File: src/rtl/ahb_cls_subordinate.sv
// ahb_cls_subordinate: AHB-Lite front end for the ASL classifier core.
// Decodes the register map and pixel windows, forwards pixel writes and start
// requests to the core, and latches completion/result for software polling.
module ahb_cls_subordinate #(
  parameter logic [31:0] BASE_ADDR = 32'h8000_0000,
  parameter int          PIX_AW    = 10,
  parameter int          RES_W     = 8
) (
  input  logic              clk,
  input  logic              reset,
  input  logic              ahb_hsel_i,
  input  logic [31:0]       ahb_haddr_i,
  input  logic              ahb_hwrite_i,
  input  logic [2:0]        ahb_hsize_i,
  input  logic [1:0]        ahb_htrans_i,
  input  logic [31:0]       ahb_hwdata_i,
  input  logic              ahb_hready_i,
  output logic              ahb_hreadyout_o,
  output logic              ahb_hresp_o,
  output logic [31:0]       ahb_hrdata_o,
  output logic              pix_we_o,
  output logic [1:0]        pix_ch_o,
  output logic [PIX_AW-1:0] pix_addr_o,
  output logic [7:0]        pix_data_o,
  output logic              core_start_o,
  output logic [7:0]        core_dim_o,
  input  logic              core_done_i,
  input  logic [RES_W-1:0]  core_result_i
);

  typedef enum logic [1:0] {S_IDLE, S_ERR1, S_ERR2} state_t;
  typedef enum logic [2:0] {R_CTRL, R_CFG, R_STATUS, R_RESULT, R_PIX, R_NONE} region_t;

  state_t              state, state_nxt;
  region_t             ap_region, dp_region;
  logic                accept, ap_err;
  logic                dp_vld, dp_write;
  logic [1:0]          dp_ch;
  logic [PIX_AW-1:0]   dp_addr;
  logic [7:0]          cfg_dim;
  logic                busy, done;
  logic [RES_W-1:0]    result;
  logic                start_acc, pix_acc, cfg_acc;
  logic [15:0]         off;
  logic                unused_ok;

  // hsize is decoded by the bus but irrelevant here; only byte 0 of hwdata matters
  assign unused_ok = &{1'b0, ahb_hsize_i, ahb_hwdata_i[31:8]};

  assign off    = ahb_haddr_i[15:0];
  assign accept = ahb_hsel_i & ahb_htrans_i[1] & ahb_hready_i;

  // Data-phase side effects, qualified by the registered address phase
  assign start_acc = dp_vld & dp_write & (dp_region == R_CTRL) & ahb_hwdata_i[0] & ~busy;
  assign pix_acc   = dp_vld & dp_write & (dp_region == R_PIX);
  assign cfg_acc   = dp_vld & dp_write & (dp_region == R_CFG);

  // Address-phase decode and error classification. A start being taken this
  // cycle counts as busy so a pixel write right behind it is rejected.
  always_comb begin
    ap_region = R_NONE;
    if (off == 16'h0000)                                    ap_region = R_CTRL;
    else if (off == 16'h0004)                               ap_region = R_CFG;
    else if (off == 16'h1000)                               ap_region = R_STATUS;
    else if (off == 16'h1004)                               ap_region = R_RESULT;
    else if (off[15:12] == 4'h2 && off[11:10] != 2'b11)     ap_region = R_PIX;
    ap_err = (ahb_haddr_i[31:16] != BASE_ADDR[31:16]) || (ap_region == R_NONE) ||
             (ahb_hwrite_i && (ap_region == R_STATUS || ap_region == R_RESULT)) ||
             (ahb_hwrite_i && ap_region == R_PIX && (busy || start_acc));
  end

  // Register the accepted address phase; rejected transfers never reach data phase
  always_ff @(posedge clk) begin
    if (reset) begin
      dp_vld    <= 1'b0;
      dp_write  <= 1'b0;
      dp_region <= R_NONE;
      dp_ch     <= 2'd0;
      dp_addr   <= '0;
    end else begin
      dp_vld <= accept & ~ap_err;
      if (accept) begin
        dp_write  <= ahb_hwrite_i;
        dp_region <= ap_region;
        dp_ch     <= ahb_haddr_i[11:10];
        dp_addr   <= ahb_haddr_i[PIX_AW-1:0];
      end
    end
  end

  // Error FSM state register
  always_ff @(posedge clk) begin
    if (reset) state <= S_IDLE;
    else       state <= state_nxt;
  end

  // Error FSM next state and two-cycle ERROR response outputs
  always_comb begin
    state_nxt       = state;
    ahb_hreadyout_o = 1'b1;
    ahb_hresp_o     = 1'b0;
    case (state)
      S_IDLE: if (accept && ap_err) state_nxt = S_ERR1;
      S_ERR1: begin
        ahb_hreadyout_o = 1'b0;
        ahb_hresp_o     = 1'b1;
        state_nxt       = S_ERR2;
      end
      S_ERR2: begin
        ahb_hresp_o = 1'b1;
        state_nxt   = (accept && ap_err) ? S_ERR1 : S_IDLE;
      end
      default: state_nxt = S_IDLE;
    endcase
  end

  // Control/status registers; an accepted start outranks a same-cycle completion
  always_ff @(posedge clk) begin
    if (reset) begin
      cfg_dim      <= 8'd0;
      busy         <= 1'b0;
      done         <= 1'b0;
      result       <= '0;
      core_start_o <= 1'b0;
    end else begin
      core_start_o <= start_acc;
      if (cfg_acc) cfg_dim <= ahb_hwdata_i[7:0];
      if (core_done_i) result <= core_result_i;
      if (start_acc) begin
        busy <= 1'b1;
        done <= 1'b0;
      end else if (core_done_i) begin
        busy <= 1'b0;
        done <= 1'b1;
      end
    end
  end

  // Pixel write strobe one cycle after the data phase; payload held until next write
  always_ff @(posedge clk) begin
    if (reset) begin
      pix_we_o   <= 1'b0;
      pix_ch_o   <= 2'd0;
      pix_addr_o <= '0;
      pix_data_o <= 8'd0;
    end else begin
      pix_we_o <= pix_acc;
      if (pix_acc) begin
        pix_ch_o   <= dp_ch;
        pix_addr_o <= dp_addr;
        pix_data_o <= ahb_hwdata_i[7:0];
      end
    end
  end

  // Read data mux; write-only locations read as zero
  always_comb begin
    ahb_hrdata_o = 32'd0;
    if (dp_vld && !dp_write) begin
      case (dp_region)
        R_CFG:    ahb_hrdata_o = {24'd0, cfg_dim};
        R_STATUS: ahb_hrdata_o = {30'd0, busy, done};
        R_RESULT: ahb_hrdata_o = 32'(result);
        default:  ahb_hrdata_o = 32'd0;
      endcase
    end
  end

  assign core_dim_o = cfg_dim;

endmodule

File: config.mk
export PLATFORM = asap7
export DESIGN_NAME = ahb_cls_subordinate
export DESIGN_NICKNAME = d
export VERILOG_FILES = /design/src/rtl/ahb_cls_subordinate.sv
export SDC_FILE = /design/constraint.sdc
export NUM_CORES = 1
export LEC_CHECK = 0
export ABC_AREA = 0
export BUFFER_PORTS_ARGS = -buffer_cell BUFx2_ASAP7_75t_R
export CORE_AREA = 1 1 9.5 13.1
export CORNER = WC
export DETAILED_ROUTE_END_ITERATION = 7
export DIE_AREA = 0 0 10.5 14.1
export PLACE_DENSITY = 0.77
export SETUP_SLACK_MARGIN = 15.0
export SLEW_MARGIN = 20
export SYNTH_ARGS = -nofsm -noshare
export SYNTH_HDL_FRONTEND = slang
export SYNTH_SLANG_ARGS = --single-unit
export TNS_END_PERCENT = 10
File: constraint.sdc
# times in ps, capacitances in fF
create_clock -name clk -period 360 [get_ports clk]
set_input_delay 54 -clock clk [delete_from_list [all_inputs] [get_ports clk]]
set_output_delay 54 -clock clk [all_outputs]
set_load 2 [all_outputs]
File: asap7_excerpts/config.mk
# Some lines of asap7/config.mk
# A value set with ?= is a default, which the design's own settings replace.
export DONT_USE_CELLS          = *x1p*_ASAP7* *xp*_ASAP7*
export DONT_USE_CELLS          += SDF* ICG*
export IO_PLACER_H             ?= M4
export IO_PLACER_V             ?= M5
export PLACE_DENSITY ?= 0.60
export MIN_ROUTING_LAYER       ?= M2
export MIN_CLK_ROUTING_LAYER   ?= M4
export MAX_ROUTING_LAYER       ?= M7
File: asap7_excerpts/tech.lef
# Some lines of asap7/lef/asap7_tech_1x_201209.lef
LAYER M1
  TYPE ROUTING ;
  DIRECTION VERTICAL ;
  PITCH 0.036 ;
  WIDTH 0.018 ;
END M1
LAYER M2
  TYPE ROUTING ;
  DIRECTION HORIZONTAL ;
  WIDTH 0.018 ;
  PITCH 0.045 0.036 ;
END M2
LAYER M3
  TYPE ROUTING ;
  DIRECTION VERTICAL ;
  PITCH 0.036 ;
  WIDTH 0.018 ;
END M3
LAYER M4
  TYPE ROUTING ;
  DIRECTION HORIZONTAL ;
  PITCH 0.048 ;
  WIDTH 0.024 ;
END M4
LAYER M5
  TYPE ROUTING ;
  DIRECTION VERTICAL ;
  PITCH 0.048 ;
  WIDTH 0.024 ;
END M5
LAYER M6
  TYPE ROUTING ;
  DIRECTION HORIZONTAL ;
  PITCH 0.064 ;
  WIDTH 0.032 ;
END M6
LAYER M7
  TYPE ROUTING ;
  DIRECTION VERTICAL ;
  PITCH 0.064 ;
  WIDTH 0.032 ;
  TYPE ROUTING ;
  DIRECTION VERTICAL ;
END M7
# Some lines of asap7/lef/asap7sc7p5t_28_R_1x_220121a.lef
SITE asap7sc7p5t
  CLASS CORE ;
  SIZE 0.054 BY 0.270 ;
END asap7sc7p5t
File: asap7_excerpts/setRC.tcl
# Some lines of asap7/setRC.tcl
# kohm/um and fF/um, for estimates until the routed wires are extracted.
set_layer_rc -layer M2 -resistance 4.62311E-02 -capacitance 1.84542E-01
set_layer_rc -layer M3 -resistance 3.63251E-02 -capacitance 1.53955E-01
set_layer_rc -layer M4 -resistance 2.03083E-02 -capacitance 1.89434E-01
set_layer_rc -layer M5 -resistance 1.93005E-02 -capacitance 1.71593E-01
set_layer_rc -layer M6 -resistance 1.18619E-02 -capacitance 1.76146E-01
set_layer_rc -layer M7 -resistance 1.25311E-02 -capacitance 1.47030E-01
set_wire_rc -signal -resistance 3.23151E-02 -capacitance 1.73323E-01
set_wire_rc -clock -resistance 5.13971E-02 -capacitance 1.44549E-01
File: asap7_excerpts/cells.lib
/* Excerpt of the cell library that the flow read, with its values unchanged. It holds, for a
   selection of cell families, the type with the most total area after synthesis of the first run.
   Some cells of the worst setup path after layout of the first run are included. Some of that
   path's arcs have their delay table, in full. Further tables are examples, with their first few
   index points only. All files have the units and conditions of the first. Everything else is left
   out. */
/* asap7/lib/NLDM/asap7sc7p5t_INVBUF_RVT_SS_nldm_220122.lib.gz */
library (asap7sc7p5t_INVBUF_RVT_SS_nldm_211120) {
  delay_model : table_lookup;
  capacitive_load_unit (1,ff);
  leakage_power_unit : "1pW";
  time_unit : "1ps";
  voltage_unit : "1V";
  nom_temperature : 100;
  nom_voltage : 0.63;
  operating_conditions (PVT_0P63V_100C) {
    process : 1;
    temperature : 100;
    voltage : 0.63;
  }
  lu_table_template (delay_template_7x7_x1) {
    variable_1 : input_net_transition;
    variable_2 : total_output_net_capacitance;
  }
  cell (BUFx2_ASAP7_75t_R) {
    area : 0.0729;
    leakage_power () {
      value : 1885.9;
    }
    pin (Y) {
      direction : output;
      function : "A";
      max_capacitance : 92.16;
    }
    pin (A) {
      direction : input;
      capacitance : 0.5065;
    }
  }
  cell (BUFx6f_ASAP7_75t_R) {
    area : 0.1458;
    pin (Y) {
      direction : output;
      function : "A";
      max_capacitance : 184.32;
      timing () {
        related_pin : "A";
        timing_sense : positive_unate;
        timing_type : combinational;
        cell_fall (delay_template_7x7_x1) {
          index_1 ("5, 10, 20, 40, 80, 160, 320");
          index_2 ("2.88, 5.76, 11.52, 23.04, 46.08, 92.16, 184.32");
          values ( \
            "23.4347, 26.8166, 32.4494, 42.4492, 61.4884, 99.0754, 174.014", \
            "25.3251, 28.6431, 34.2268, 44.2316, 63.2571, 100.827, 175.808", \
            "28.8082, 32.1925, 37.8381, 47.8333, 66.8814, 104.484, 179.415", \
            "35.6888, 39.0962, 44.7122, 54.6717, 73.7153, 111.175, 186.126", \
            "45.8207, 49.4843, 55.4354, 65.6246, 84.6795, 122.125, 197.015", \
            "59.1864, 63.2342, 69.599, 80.1976, 99.4632, 136.81, 211.456", \
            "76.2117, 80.7925, 87.8708, 99.0524, 118.571, 156.154, 230.7" \
          );
        }
      }
    }
    pin (A) {
      direction : input;
      capacitance : 1.11924;
    }
  }
  cell (INVx3_ASAP7_75t_R) {
    area : 0.0729;
    pin (Y) {
      direction : output;
      function : "!A";
      max_capacitance : 92.16;
      timing () {
        related_pin : "A";
        timing_sense : negative_unate;
        timing_type : combinational;
        cell_rise (delay_template_7x7_x1) {
          index_1 ("5, 10, 20, 40, 80, 160, 320");
          index_2 ("1.44, 2.88, 5.76, 11.52, 23.04, 46.08, 92.16");
          values ( \
            "7.89883, 11.0951, 17.2875, 29.6614, 54.2702, 103.538, 201.881", \
            "9.6285, 12.7958, 19.0848, 31.4124, 56.0521, 105.197, 203.59", \
            "12.6526, 16.4988, 22.6516, 35.0887, 59.7013, 108.839, 207.188", \
            "16.6741, 22.0196, 30.0672, 42.6919, 67.225, 116.441, 214.339", \
            "21.7425, 29.1648, 40.5314, 56.9898, 82.3563, 130.745, 229.26", \
            "28.1855, 38.4913, 54.226, 77.2966, 110.864, 160.448, 259.1", \
            "36.462, 50.1739, 71.7124, 103.946, 150.707, 218.588, 320.473" \
          );
        }
      }
    }
    pin (A) {
      direction : input;
      capacitance : 1.64217;
    }
  }
}
/* asap7/lib/NLDM/asap7sc7p5t_OA_RVT_SS_nldm_211120.lib.gz */
library (asap7sc7p5t_OA_RVT_SS_nldm_211120) {
  lu_table_template (delay_template_7x7_x1) {
    variable_1 : input_net_transition;
    variable_2 : total_output_net_capacitance;
  }
  cell (OA211x2_ASAP7_75t_R) {
    area : 0.11664;
    leakage_power () {
      value : 2244.72;
    }
    pin (Y) {
      direction : output;
      function : "(A1 * B * C) + (A2 * B * C)";
      max_capacitance : 92.16;
    }
    pin (A1) {
      direction : input;
      capacitance : 0.452518;
    }
    pin (A2) {
      direction : input;
      capacitance : 0.481403;
    }
    pin (B) {
      direction : input;
      capacitance : 0.364942;
    }
    pin (C) {
      direction : input;
      capacitance : 0.375156;
    }
  }
  cell (OA21x2_ASAP7_75t_R) {
    area : 0.10206;
    pin (Y) {
      direction : output;
      function : "(A1 * B) + (A2 * B)";
      max_capacitance : 92.16;
      timing () {
        related_pin : "A2";
        timing_sense : positive_unate;
        timing_type : combinational;
        cell_fall (delay_template_7x7_x1) {
          index_1 ("5, 10, 20, 40, 80, 160, 320");
          index_2 ("1.44, 2.88, 5.76, 11.52, 23.04, 46.08, 92.16");
          values ( \
            "36.3542, 41.6425, 50.3107, 65.4492, 93.8916, 149.887, 261.491", \
            "37.5115, 42.8057, 51.4947, 66.6282, 95.089, 151.069, 262.691", \
            "40.2472, 45.5464, 54.2292, 69.3836, 97.8438, 153.856, 265.462", \
            "46.4492, 51.7218, 60.1648, 75.3019, 103.77, 159.76, 271.35", \
            "56.8295, 62.3002, 71.2346, 86.4536, 114.849, 170.728, 282.341", \
            "70.5312, 76.339, 85.5369, 101.148, 129.934, 185.633, 297.183", \
            "88.6394, 95.0506, 104.884, 120.912, 149.792, 206.081, 318.103" \
          );
        }
      }
    }
    pin (A1) {
      direction : input;
      capacitance : 0.513005;
    }
    pin (A2) {
      direction : input;
      capacitance : 0.542924;
    }
    pin (B) {
      direction : input;
      capacitance : 0.531608;
    }
  }
}
/* asap7/lib/NLDM/asap7sc7p5t_SEQ_RVT_SS_nldm_220123.lib */
library (asap7sc7p5t_SEQ_RVT_SS_nldm_220123) {
  power_lut_template (passive_power_template_7x1) {
    variable_1 : input_transition_time;
  }
  cell (DFFHQNx1_ASAP7_75t_R) {
    area : 0.2916;
    leakage_power () {
      value : 3148.24;
    }
    pin (QN) {
      direction : output;
      function : "IQN";
      max_capacitance : 46.08;
    }
    pin (CLK) {
      direction : input;
      capacitance : 0.446638;
      internal_power () {
        when : "(!D * !QN)";
        fall_power (passive_power_template_7x1) {
          index_1 ("5, 10");
          values ( \
            "0.451302, 0.449199" \
          );
        }
      }
    }
    pin (D) {
      direction : input;
      capacitance : 0.524726;
    }
    ff (IQN,IQNN) {
      clocked_on : "CLK";
      next_state : "!D";
    }
  }
}
/* asap7/lib/NLDM/asap7sc7p5t_SIMPLE_RVT_SS_nldm_211120.lib.gz */
library (asap7sc7p5t_SIMPLE_RVT_SS_nldm_211120) {
  cell (NAND2x1_ASAP7_75t_R) {
    area : 0.08748;
    leakage_power () {
      value : 1019.9;
    }
    pin (Y) {
      direction : output;
      function : "(!A) + (!B)";
      max_capacitance : 46.08;
    }
    pin (A) {
      direction : input;
      capacitance : 0.924899;
    }
    pin (B) {
      direction : input;
      capacitance : 0.924444;
    }
  }
}
# Cells and area after synthesis of the first run, for the excerpt's cell types
# synth_cell_usage
lib_cell	n	total_area_um2
DFFHQNx1	59	17.204
OA211x2	59	6.882
BUFx2	81	5.905
NAND2x1	51	4.461
BUFx6f	11	1.604
OA21x2	4	0.408
INVx3	2	0.146
other types (21)	97	7.494
total	364	44.104

# Slew, load and delay along the final worst setup path of the first run
# Loads are pin plus wire capacitance. Wire resistance can move a delay away from a plain table lookup.
# layout_path_start
kind	reg-to-output
launch_clk_at_ps	85.3
# layout_path_arcs
lib_cell	arc	edges	wire_delay_in_ps	input_slew_ps	fanout	output_load_fF	arc_delay_ps	t_out_ps
DFFHQNx1	CLK -> QN	rise -> fall	0.0	27.6	3	2.87	98.1	183.4
INVx3	A -> Y	fall -> rise	0.2	55.0	2	1.68	19.6	203.2
BUFx6f	A -> Y	rise -> rise	0.1	23.1	7	6.04	31.0	234.3
NAND2x2	B -> Y	rise -> fall	0.6	21.0	1	0.42	11.4	246.3
OA211x2	B -> Y	fall -> fall	0.0	13.8	1	0.73	52.5	298.8
OA21x2	A2 -> Y	fall -> fall	0.1	20.5	1	1.30	39.9	338.7
BUFx6f	A -> Y	fall -> fall	0.1	16.9	1	2.50	27.2	366.0
# layout_path_end
arrival_time_ps	366.4
required_ps	306.0
path_slack_ps	-60.4

==> reports/qor.txt, run 1 <==
CORE AREA: 100.1 µm²
FMAX: 2378 MHz
library cells used by synthesis: 28
CP max FO: 7
commonest cells after routing, fill and taps aside: 103 x BUFx2, 59 x OA211x2, 59 x DFFHQNx1
multi-input logic area: 16.93 µm²
Avg Inst Size Synth: 0.1212 µm²
ANT cells: 0
R2R cell count: 6
flop and latch count out of synthesis: 59
fraction of layout cells with a size suffix above 1: 50.24%
RSZ-0062 raised after global routing: yes
final hold viol count: 0
vias after detailed routing: 3017
Syn Inst Count: 364
Non-Filler Instances: 508
count of final setup violators: 30
Clock Path Buffers: 2
final period utilization: 116.8%
Worst-Skew Late Latency: 87 ps
Hold WC Path Type: in2reg
number of global-route vias before repair: 3095
Synth Warn #: 1
RePlAce Congestion: 0.5571
CTS Buf Count: 9
CTS tree: built
Layout Area Growth over Synthesis: 14.48%
Setup CP Type: reg2out
Iteration-0 DRC Markers: 105
H-tree level count: 3
Setup Skew: 5.129 ps
DP Wirelength: 673.4 µm
Hold Path End: busy
# DRC: 0
wire per inst: 1.663 µm
peak supply drop: 1.866 mV
Die Span X: 10.50 µm
chip height: 14.10 µm
outcome: finished with violations
total global routing overflow: 0
Max Slew Vio Count: 0
Reg area: 17.20 µm²
slew margin rel.: 41.37%
I/O Buffers: 94
average via count per standard cell: 5.939
Lkg Pwr: 0.6857 µW
clock-pin slew on the worst setup and hold paths: 29 ps
I/O Pins: 147
Final ANT Viol Nets: 0
Final Critical Period: 420.4 ps
Die Area: 148.1 µm²
Pre-antenna DRT Iters: 4
hold path cells: 3
R2R setup slack: -14 ps
num rows: 44
failing checks: negative setup slack
mapped cell area: 44.11 µm²
CP Data Required Time: 306 ps
worst reg2reg path startpoint: dp_region[0]
placed insts: 487
commonest non-fill, non-tap cell in the layout: BUFx2
Setup WS pre-CTS: -20.01 ps
wire length of the first global-routing pass: 1349 µm
largest net degree at the start of global routing: 31
Filler Cell Count: 541
Tightest Pin Transition: 187.6 ps
Total GRT Usage: 7.173%
crit end category: output pin
final worst-path setup slack: -60.44 ps
max-cap viol count: 0
Root Buffer: BUFx4
FF-to-FF End: pix_data_o[0]
final wirelength: 845 µm
post-synthesis sequential area ratio: 39.01%
Hold Startpoint: core_done_i
Critical Path AT: 366 ps
clock sinks: 59
Critical Path Start Type: flip-flop
Pwr per Cell Area: 6061 nW/µm²
NumNets Final: 499
Starting Density: 44.07%
==> metrics by stage <==
step	total power, µW	hold slack [ps]	TNS, ps	cell area (µm²)	utilization, %
after global placement	191.5	93.73	-36.67	47.88	47.84
after detailed placement	191.8	95.06	-42.62	47.88	47.84
after CTS	307.6	7.098	-643.7	50.42	50.38
after global routing	314.9	5.811	-984.8	50.49	50.45
after floorplan	187.3	48.86	-665.8	45.42	-
final	306.0	9.791	-643.1	50.49	50.45
==> layout make-up <==
class / count / area share [%]
clock buffer: 15 / 3.465
tap: 88 / 5.082
multi-input combinational: 164 / 33.53
tie: 24 / 2.079
sequential: 59 / 34.07
inverter: 43 / 3.869
timing repair buffer: 115 / 17.90
==> registers in the layout (all words and copies together) (netlist names) <==
| register | cells |
|---|---|
| busy | 1 |
| core_dim_o | 8 |
| core_start_o | 1 |
| done | 1 |
| dp_addr | 10 |
| dp_ch | 2 |
| dp_region | 3 |
| dp_vld | 1 |
| dp_write | 1 |
| pix_addr_o | 10 |
| pix_ch_o | 2 |
| pix_data_o | 8 |
| pix_we_o | 1 |
| result | 8 |
| state | 2 |
==> worst max-delay path: stages (launching register included) <==
cell and delay, ps:
DFFHQNx1 98, INVx3 20, BUFx6f 31, NAND2x2 11, OA211x2 53, OA21x2 40, BUFx6f 27
==> synth_stat cells <==
cell | number | area, µm²
BUFx6f | 11 | 1.604
OR4x1 | 5 | 0.5103
OR5x2 | 1 | 0.1312
NAND2x1 | 51 | 4.461
INVx1 | 41 | 1.793
BUFx12f | 1 | 0.2624
BUFx3 | 4 | 0.3499
OR4x2 | 1 | 0.1166
AND3x1 | 7 | 0.6124
AOI211x1 | 1 | 0.1750
DFFHQNx1 | 59 | 17.20
INVx3 | 2 | 0.1458
OA21x2 | 4 | 0.4082
BUFx2 | 81 | 5.905
AND2x2 | 5 | 0.4374
OA211x2 | 59 | 6.882
NOR2x1 | 5 | 0.4374
OR3x1 | 13 | 1.137
OR2x2 | 1 | 0.08748
XOR2x2 | 1 | 0.1604
AND5x1 | 1 | 0.1166
AO221x2 | 1 | 0.1604
NAND3x1 | 1 | 0.1604
TIELOx1 | 1 | 0.04374
AO21x1 | 1 | 0.08748
NOR2x2 | 1 | 0.1458
OR5x1 | 4 | 0.4666
AND3x2 | 1 | 0.1021
==> where the power goes <==
part | switching (µW) | internal, µW
clock network | 51.6 | 67.0
logic | 13.4 | 13.7
registers | 3.05 | 157
==> logic make-up after synthesis <==
family	synth area share, %
other	0.09917
and+or+nand+nor	20.23
DFF	39.01
AOI/OAI and AO/OA	17.49
buffers and inverters	22.81
xor gates and xnor gates	0.3636
==> routing by layer <==
metal,vias to the layer above,GRT usage (%),wire [µm]
M5,0,3.312,63
M2,1548,13.93,284
M7,-,0,0
M4,72,3.530,90
M6,0,0,0
M3,184,14.32,407
M1,1213,-,-
==> worst max path at each step <==
stage,slack (ps),depth (start not counted),startpoint,to
2_1_floorplan,-28,7,dp_region[1],pix_addr_o[4]
3_3_place_gp,-18,6,ahb_haddr_i[8],state[0]
3_5_place_dp,-20,6,ahb_haddr_i[8],state[0]
4_1_cts,-59,6,dp_region[0],ahb_hrdata_o[1]
5_1_grt,-73,6,dp_region[0],ahb_hrdata_o[1]
6_report,-60,6,dp_region[0],ahb_hrdata_o[1]
==> what timing repair did <==
item	in CTS	in global routing
hold endpoints to repair	2	0
resized for setup	14	2
setup endpoints to repair	18	42
pin swaps	10	7
hold buffers	1	0
setup buffers	5	0
Power figures use the tool's default switching activity.
==> inputs of run 2 (changes only) <==
--- a/config.mk
+++ b/config.mk
@@ -7,11 +7,11 @@
 export LEC_CHECK = 0
 export ABC_AREA = 0
 export BUFFER_PORTS_ARGS = -buffer_cell BUFx2_ASAP7_75t_R
-export CORE_AREA = 1 1 9.5 13.1
+export CORE_AREA = 1 1 9.2 12.6
 export CORNER = WC
 export DETAILED_ROUTE_END_ITERATION = 7
-export DIE_AREA = 0 0 10.5 14.1
-export PLACE_DENSITY = 0.77
+export DIE_AREA = 0 0 10.2 13.6
+export PLACE_DENSITY = 0.79
 export SETUP_SLACK_MARGIN = 15.0
 export SLEW_MARGIN = 20
 export SYNTH_ARGS = -nofsm -noshare
==> constraint.sdc (replaced) <==
# times in ps, capacitances in fF
create_clock -name clk -period 420 [get_ports clk]
set_input_delay 63 -clock clk [delete_from_list [all_inputs] [get_ports clk]]
set_output_delay 63 -clock clk [all_outputs]
set_load 2 [all_outputs]
==> run 2 against run 1 <==
Against the previous run:
- the flow now finishes without violations
- non-clock buffer count is 4 lower
- hold slack worse by 2.8 ps
- sequential power is 14% lower
- count of clock-buffer cells in the layout stayed put
- routed wire length is 1.2% lower
- utilization is 3.6 points higher
- combinational power is 17% lower
- via count is 0.93% higher
- critical endpoint is now ahb_hrdata_o[7]
==> reports/qor.txt, run 2 (synthesis gave the netlist of run 1 again) <==
Setup CP Type: reg2out (unchanged)
number of global-route vias before repair: 3002 (was 3095)
CP max FO: 6 (was 7)
crit path launch: dp_vld (was dp_region[0])
NumNets Final: 495 (was 499)
Hold WC Path Type: in2reg (unchanged)
slew margin rel.: 30.10% (was 41.37%)
WL M3: 390 µm (was 407 µm)
Pwr per Cell Area: 5236 nW/µm² (was 6061 nW/µm²)
Total GRT Usage: 7.298% (was 7.173%)
RePlAce Congestion: 0.5689 (was 0.5571)
Hold Startpoint: reset (was core_done_i)
final hold viol count: 0 (unchanged)
vias after detailed routing: 3045 (was 3017)
clock power share: 39.0% (was 38.8%)
wl on M2: 273 µm (was 284 µm)
Area after DPL: 46.92 µm² (was 47.88 µm²)
Final ANT Viol Nets: 0 (unchanged)
Die Area: 138.7 µm² (was 148.1 µm²)
fraction of layout cells with a size suffix above 1: 49.04% (was 50.24%)
crit end category: output pin (unchanged)
Root Buffer: BUFx4 (unchanged)
final worst-path setup slack: 1.006 ps (was -60.44 ps)
total global routing overflow: 0 (unchanged)
I/O Pins: 147 (unchanged)
post-route cell area: 49.97 µm² (was 50.49 µm²)
Iteration-0 DRC Markers: 81 (was 105)
CORE AREA: 92.47 µm² (was 100.1 µm²)
Logic pwr share: 8.7% (was 9.0%)
DP Wirelength: 635.6 µm (was 673.4 µm)
top flop regs: dp_addr: 10 flops, pix_addr_o: 10 flops (unchanged)
Starting Density: 47.70% (was 44.07%)
Die Span X: 10.20 µm (was 10.50 µm)
Layout Area Growth over Synthesis: 13.29% (was 14.48%)
commonest cells after routing, fill and taps aside: 96 x BUFx2, 59 x OA211x2, 59 x DFFHQNx1 (was 103 x BUFx2, 59 x OA211x2, 59 x DFFHQNx1)
Worst-Skew Late Latency: 87 ps (about the same)
max-cap viol count: 0 (unchanged)
wire length of the first global-routing pass: 1289 µm (was 1349 µm)
average via count per standard cell: 6.090 (was 5.939)
highest metal used: M5 (unchanged)
placed insts: 475 (was 487)
Pint: 202.8 µW (was 237.4 µW)
final period utilization: 99.76%
Lkg Pwr: 0.6859 µW (was 0.6857 µW)
Critical Path AT: 356 ps (was 366 ps)
peak supply drop: 1.574 mV (was 1.866 mV)
Max Slew Vio Count: 0 (unchanged)
ANT cells: 0 (unchanged)
Clock Path Buffers: 2 (unchanged)
commonest non-fill, non-tap cell in the layout: BUFx2 (unchanged)
setup TNS: 0 ps (was -643.1 ps)
H-tree level count: 3 (unchanged)
worst reg2reg path startpoint: dp_region[0] (unchanged)
Core Util, Final: 54.04% (was 50.45%)
CTS Buf Count: 9 (unchanged)
FMAX: 2387 MHz
Non-Filler Instances: 500 (was 508)
# DRC: 0 (unchanged)
Setup Skew: 4.550 ps (was 5.129 ps)
Pre-antenna DRT Iters: 4 (unchanged)
chip height: 13.60 µm (was 14.10 µm)
I/O Buffers: 94 (unchanged)
CP Data Required Time: 357 ps (was 306 ps)
Final Critical Period: 419.0 ps
Reg power frac: 52.3% (was 52.2%)
CTS tree: built (unchanged)
wire per inst: 1.670 µm (was 1.663 µm)
Filler Cell Count: 526 (was 541)
switching portion of total power: 22.21% (about the same)
Critical Path Start Type: flip-flop (unchanged)
M4 WL: 102 µm (was 90 µm)
NetSw: 58.11 µW (was 67.98 µW)
clock-pin slew on the worst setup and hold paths: 30 ps (was 29 ps)
count of final setup violators: 0 (was 30)
RSZ-0062 raised after global routing: yes (unchanged)
outcome: completed (was finished with violations)
largest net degree at the start of global routing: 55 (was 31)
Setup WS pre-CTS: 23.46 ps (was -20.01 ps)
Tightest Pin Transition: 223.7 ps (was 187.6 ps)
final wirelength: 835 µm (was 845 µm)
num rows: 42 (was 44)
clock sinks: 59 (unchanged)
run 2: cell count changes in the layout (fill, tap and decap cells not counted):
cell     delta
NAND2x2     -2
NAND2x1     +2
AND3x1      +1
AND3x2      -1
BUFx2       -7
BUFx5       +1
BUFx3       +3
BUFx6f      -1
run 2: final timing paths:
kind | endpoint | cells past startpoint | slack, ps
setup / recovery | ahb_hrdata_o[7] | 5 | 1
hold / removal | busy | 2 | 7
setup reg to reg | pix_addr_o[5] | 7 | 27
hold reg to reg | state[1] | 1 | 99
run 2: per-layer routing:
layer | GRT usage [%] | up-vias
M5 | 3.706 | 0
M7 | 0 | -
M2 | 13.87 | 1571
M1 | - | 1205
M3 | 14.36 | 199
M6 | 0 | 0
M4 | 4.018 | 70
run 2: power groups by stage:
stage	Sequential (µW)	Clock (µW)	Combinational (µW)
after floorplan	141	0	19.2
after global placement	142	0	22.1
after detailed placement	142	0	22.3
after CTS	137	103	22.7
after global routing	137	106	24.1
final	137	102	22.8
run 2: area by class of cell:
type / instances / area, µm² / share of cell area (%)
sequential: 59 / 17.20 / 34.43
multi-input combinational: 164 / 16.80 / 33.62
timing repair buffer: 111 / 8.763 / 17.54
tap: 84 / 2.449 / 4.902
inverter: 43 / 1.954 / 3.910
clock buffer: 15 / 1.750 / 3.502
tie: 24 / 1.050 / 2.101
run 2: worst max-delay path, stage by stage (launching register included):
cell and delay, ps:
DFFHQNx1 86, INVx1 26, AND3x1 45, AND2x2 41, OA211x2 46, BUFx6f 26
run 2: metrics by stage:
step	hold slack, ps	power (µW)
detailed placement	98.73	164.1
finish	7.007	261.6
floorplan	57.86	160.7
global route	3.454	267.6
global placement	97.59	163.8
CTS	5.454	262.2
run 2: what timing repair did:
| item | in CTS | in global routing |
|---|---|---|
| resized for setup | 9 | 9 |
| cloned | 0 | 0 |
| hold buffers | 0 | 0 |
| pin swaps | 1 | 1 |
| setup buffers | 9 | 1 |
| endpoints found under the setup margin | 8 | 28 |
==> inputs of run 3 (changes only) <==
--- a/config.mk
+++ b/config.mk
@@ -12,7 +12,6 @@
 export DETAILED_ROUTE_END_ITERATION = 7
 export DIE_AREA = 0 0 10.2 13.6
 export PLACE_DENSITY = 0.79
-export SETUP_SLACK_MARGIN = 15.0
 export SLEW_MARGIN = 20
 export SYNTH_ARGS = -nofsm -noshare
 export SYNTH_HDL_FRONTEND = slang
==> run 3 against run 2 <==
Against the previous run:
- sequential cell count unchanged
- clock power about the same
- sequential share of layout area up 0.26 points
- largest cell class unchanged
- largest power group unchanged
==> reports/qor.txt, run 3 (synthesis gave the netlist of run 1 again) <==
outcome: completed (unchanged)
number of global-route vias before repair: 2977 (was 3002)
clock-pin slew on the worst setup and hold paths: 30 ps (about the same)
crit end category: output pin (unchanged)
commonest cells after routing, fill and taps aside: 96 x BUFx2, 59 x OA211x2, 59 x DFFHQNx1 (unchanged)
largest net degree at the start of global routing: 55 (unchanged)
FMAX: 2407 MHz (was 2387 MHz)
total global routing overflow: 0 (unchanged)
Iteration-0 DRC Markers: 76 (was 81)
count of final setup violators: 0 (unchanged)
Total GRT Usage: 7.225% (was 7.298%)
final hold viol count: 0 (unchanged)
vias after detailed routing: 3009 (was 3045)
worst-path cell chain: INVx3 > NAND2x1 > OA211x2 > OA21x2 > BUFx3 (was INVx1 > AND3x1 > AND2x2 > OA211x2 > BUFx6f)
Final ANT Viol Nets: 0 (unchanged)
Pre-antenna DRT Iters: 4 (unchanged)
Lkg Pwr: 0.6647 µW (was 0.6859 µW)
Max Slew Vio Count: 0 (unchanged)
Non-Filler Instances: 499 (was 500)
NumNets Final: 494 (was 495)
Pwr per Cell Area: 5273 nW/µm² (was 5236 nW/µm²)
I/O Pins: 147 (unchanged)
Die Span X: 10.20 µm (unchanged)
Starting Density: 47.70% (unchanged)
Die Area: 138.7 µm² (unchanged)
CTS Buf Count: 9 (unchanged)
CORE AREA: 92.47 µm² (unchanged)
H-tree level count: 3 (unchanged)
Core Util, Final: 53.63% (was 54.04%)
RePlAce Congestion: 0.5689 (unchanged)
Setup CP Type: reg2out (unchanged)
Critical Path Start Type: flip-flop (unchanged)
chip height: 13.60 µm (unchanged)
CP Data Required Time: 357 ps (about the same)
commonest non-fill, non-tap cell in the layout: BUFx2 (unchanged)
critical path's largest stage delay: 100 ps (was 86 ps)
Setup Skew: 4.660 ps (was 4.550 ps)
wire per inst: 1.645 µm (was 1.670 µm)
# DRC: 0 (unchanged)
Root Buffer: BUFx4 (unchanged)
I/O Buffers: 94 (unchanged)
post-route cell area: 49.59 µm² (was 49.97 µm²)
average via count per standard cell: 6.030 (was 6.090)
wl on M2: 274 µm (was 273 µm)
final wirelength: 821 µm (was 835 µm)
Layout Area Growth over Synthesis: 12.43% (was 13.29%)
peak supply drop: 1.577 mV (was 1.574 mV)
wire length of the first global-routing pass: 1277 µm (was 1289 µm)
Hold WC Path Type: in2reg (unchanged)
Final Critical Period: 415.4 ps (was 419.0 ps)
placed insts: 475 (unchanged)
max-cap viol count: 0 (unchanged)
Worst path slowest cell: DFFHQNx1 (unchanged)
CTS tree: built (unchanged)
Worst-Skew Late Latency: 87 ps (about the same)
RSZ-0062 raised after global routing: yes (unchanged)
fraction of layout cells with a size suffix above 1: 48.92% (was 49.04%)
DP Wirelength: 635.6 µm (unchanged)
top flop regs: dp_addr: 10 flops, pix_addr_o: 10 flops (unchanged)
CP max FO: 5 (was 6)
Tightest Pin Transition: 225.4 ps (was 223.7 ps)
M4 WL: 101 µm (was 102 µm)
num rows: 42 (unchanged)
slew margin rel.: 29.57% (was 30.10%)
Area after DPL: 46.92 µm² (unchanged)
final period utilization: 98.91% (was 99.76%)
ANT cells: 0 (unchanged)
Clock Path Buffers: 2 (unchanged)
Filler Cell Count: 528 (was 526)
Critical Path AT: 352 ps (was 356 ps)
WL M3: 377 µm (was 390 µm)
# hold bufs at CTS: 0 (unchanged)
clock sinks: 59 (unchanged)
## run 3: layout make-up
cell class,count,area [µm²],area share (%)
repair inverters,1,0.04374,0.08821
well taps,84,2.449,4.940
repair buffers,109,8.267,16.67
tie cells,24,1.050,2.117
flip-flops and latches,59,17.20,34.70
clock buffers,15,1.750,3.528
multi-input cells,164,16.87,34.02
inverters,43,1.954,3.940
## run 3: power by group
part	internal (µW)	switching, µW
Sequential	134	2.52
Clock	57.5	44.2
Combinational	11.1	11.2
## run 3: path summary, 6_finish.rpt
check        slack (ps)          from  cells after the start              end
max                   5  dp_region[0]                      5  ahb_hrdata_o[1]
min                   7         reset                      2             busy
max reg2reg          25  dp_region[1]                      7    pix_addr_o[4]
min reg2reg          99      state[1]                      1         state[1]
## run 3: metrics by stage
stage                     worst slack, ps  hold WS [ps]  total power (µW)  TNS [ps]
after floorplan                     27.48         57.86             160.7         0
after global placement              26.45         97.59             163.8         0
final                               4.597         7.267             261.5         0
after detailed placement            23.46         98.73             164.1         0
after global routing               -9.622         3.454             267.7    -36.17
after CTS                          0.7510         5.454             262.1         0
## run 3: layer usage
| layer | part of all wire (%) | up-vias | track usage, % |
|---|---|---|---|
| M1 | - | 1203 | - |
| M2 | 33 | 1536 | 13.84 |
| M3 | 46 | 200 | 14.07 |
| M4 | 12 | 70 | 4.018 |
| M5 | 8.3 | 0 | 3.706 |
| M6 | 0 | 0 | 0 |
| M7 | 0 | - | 0 |
## run 3: critical path: cells and delay by family (launching register included)
kind                   cells  cell delay (ps)
AO/OA/AOI/OAI              2               90
buffers and inverters      2               60
flip-flops                 1              100
AND/OR/NAND/NOR            1               16
## run 3: what timing repair did
action | 4_1_cts | 5_1_grt
pin swaps | 1 | 0
cloned | 0 | 1
endpoints found under the setup margin | 8 | 8
setup buffers | 7 | 1
resized for setup | 6 | 5
endpoints found under the hold margin | 0 | 0
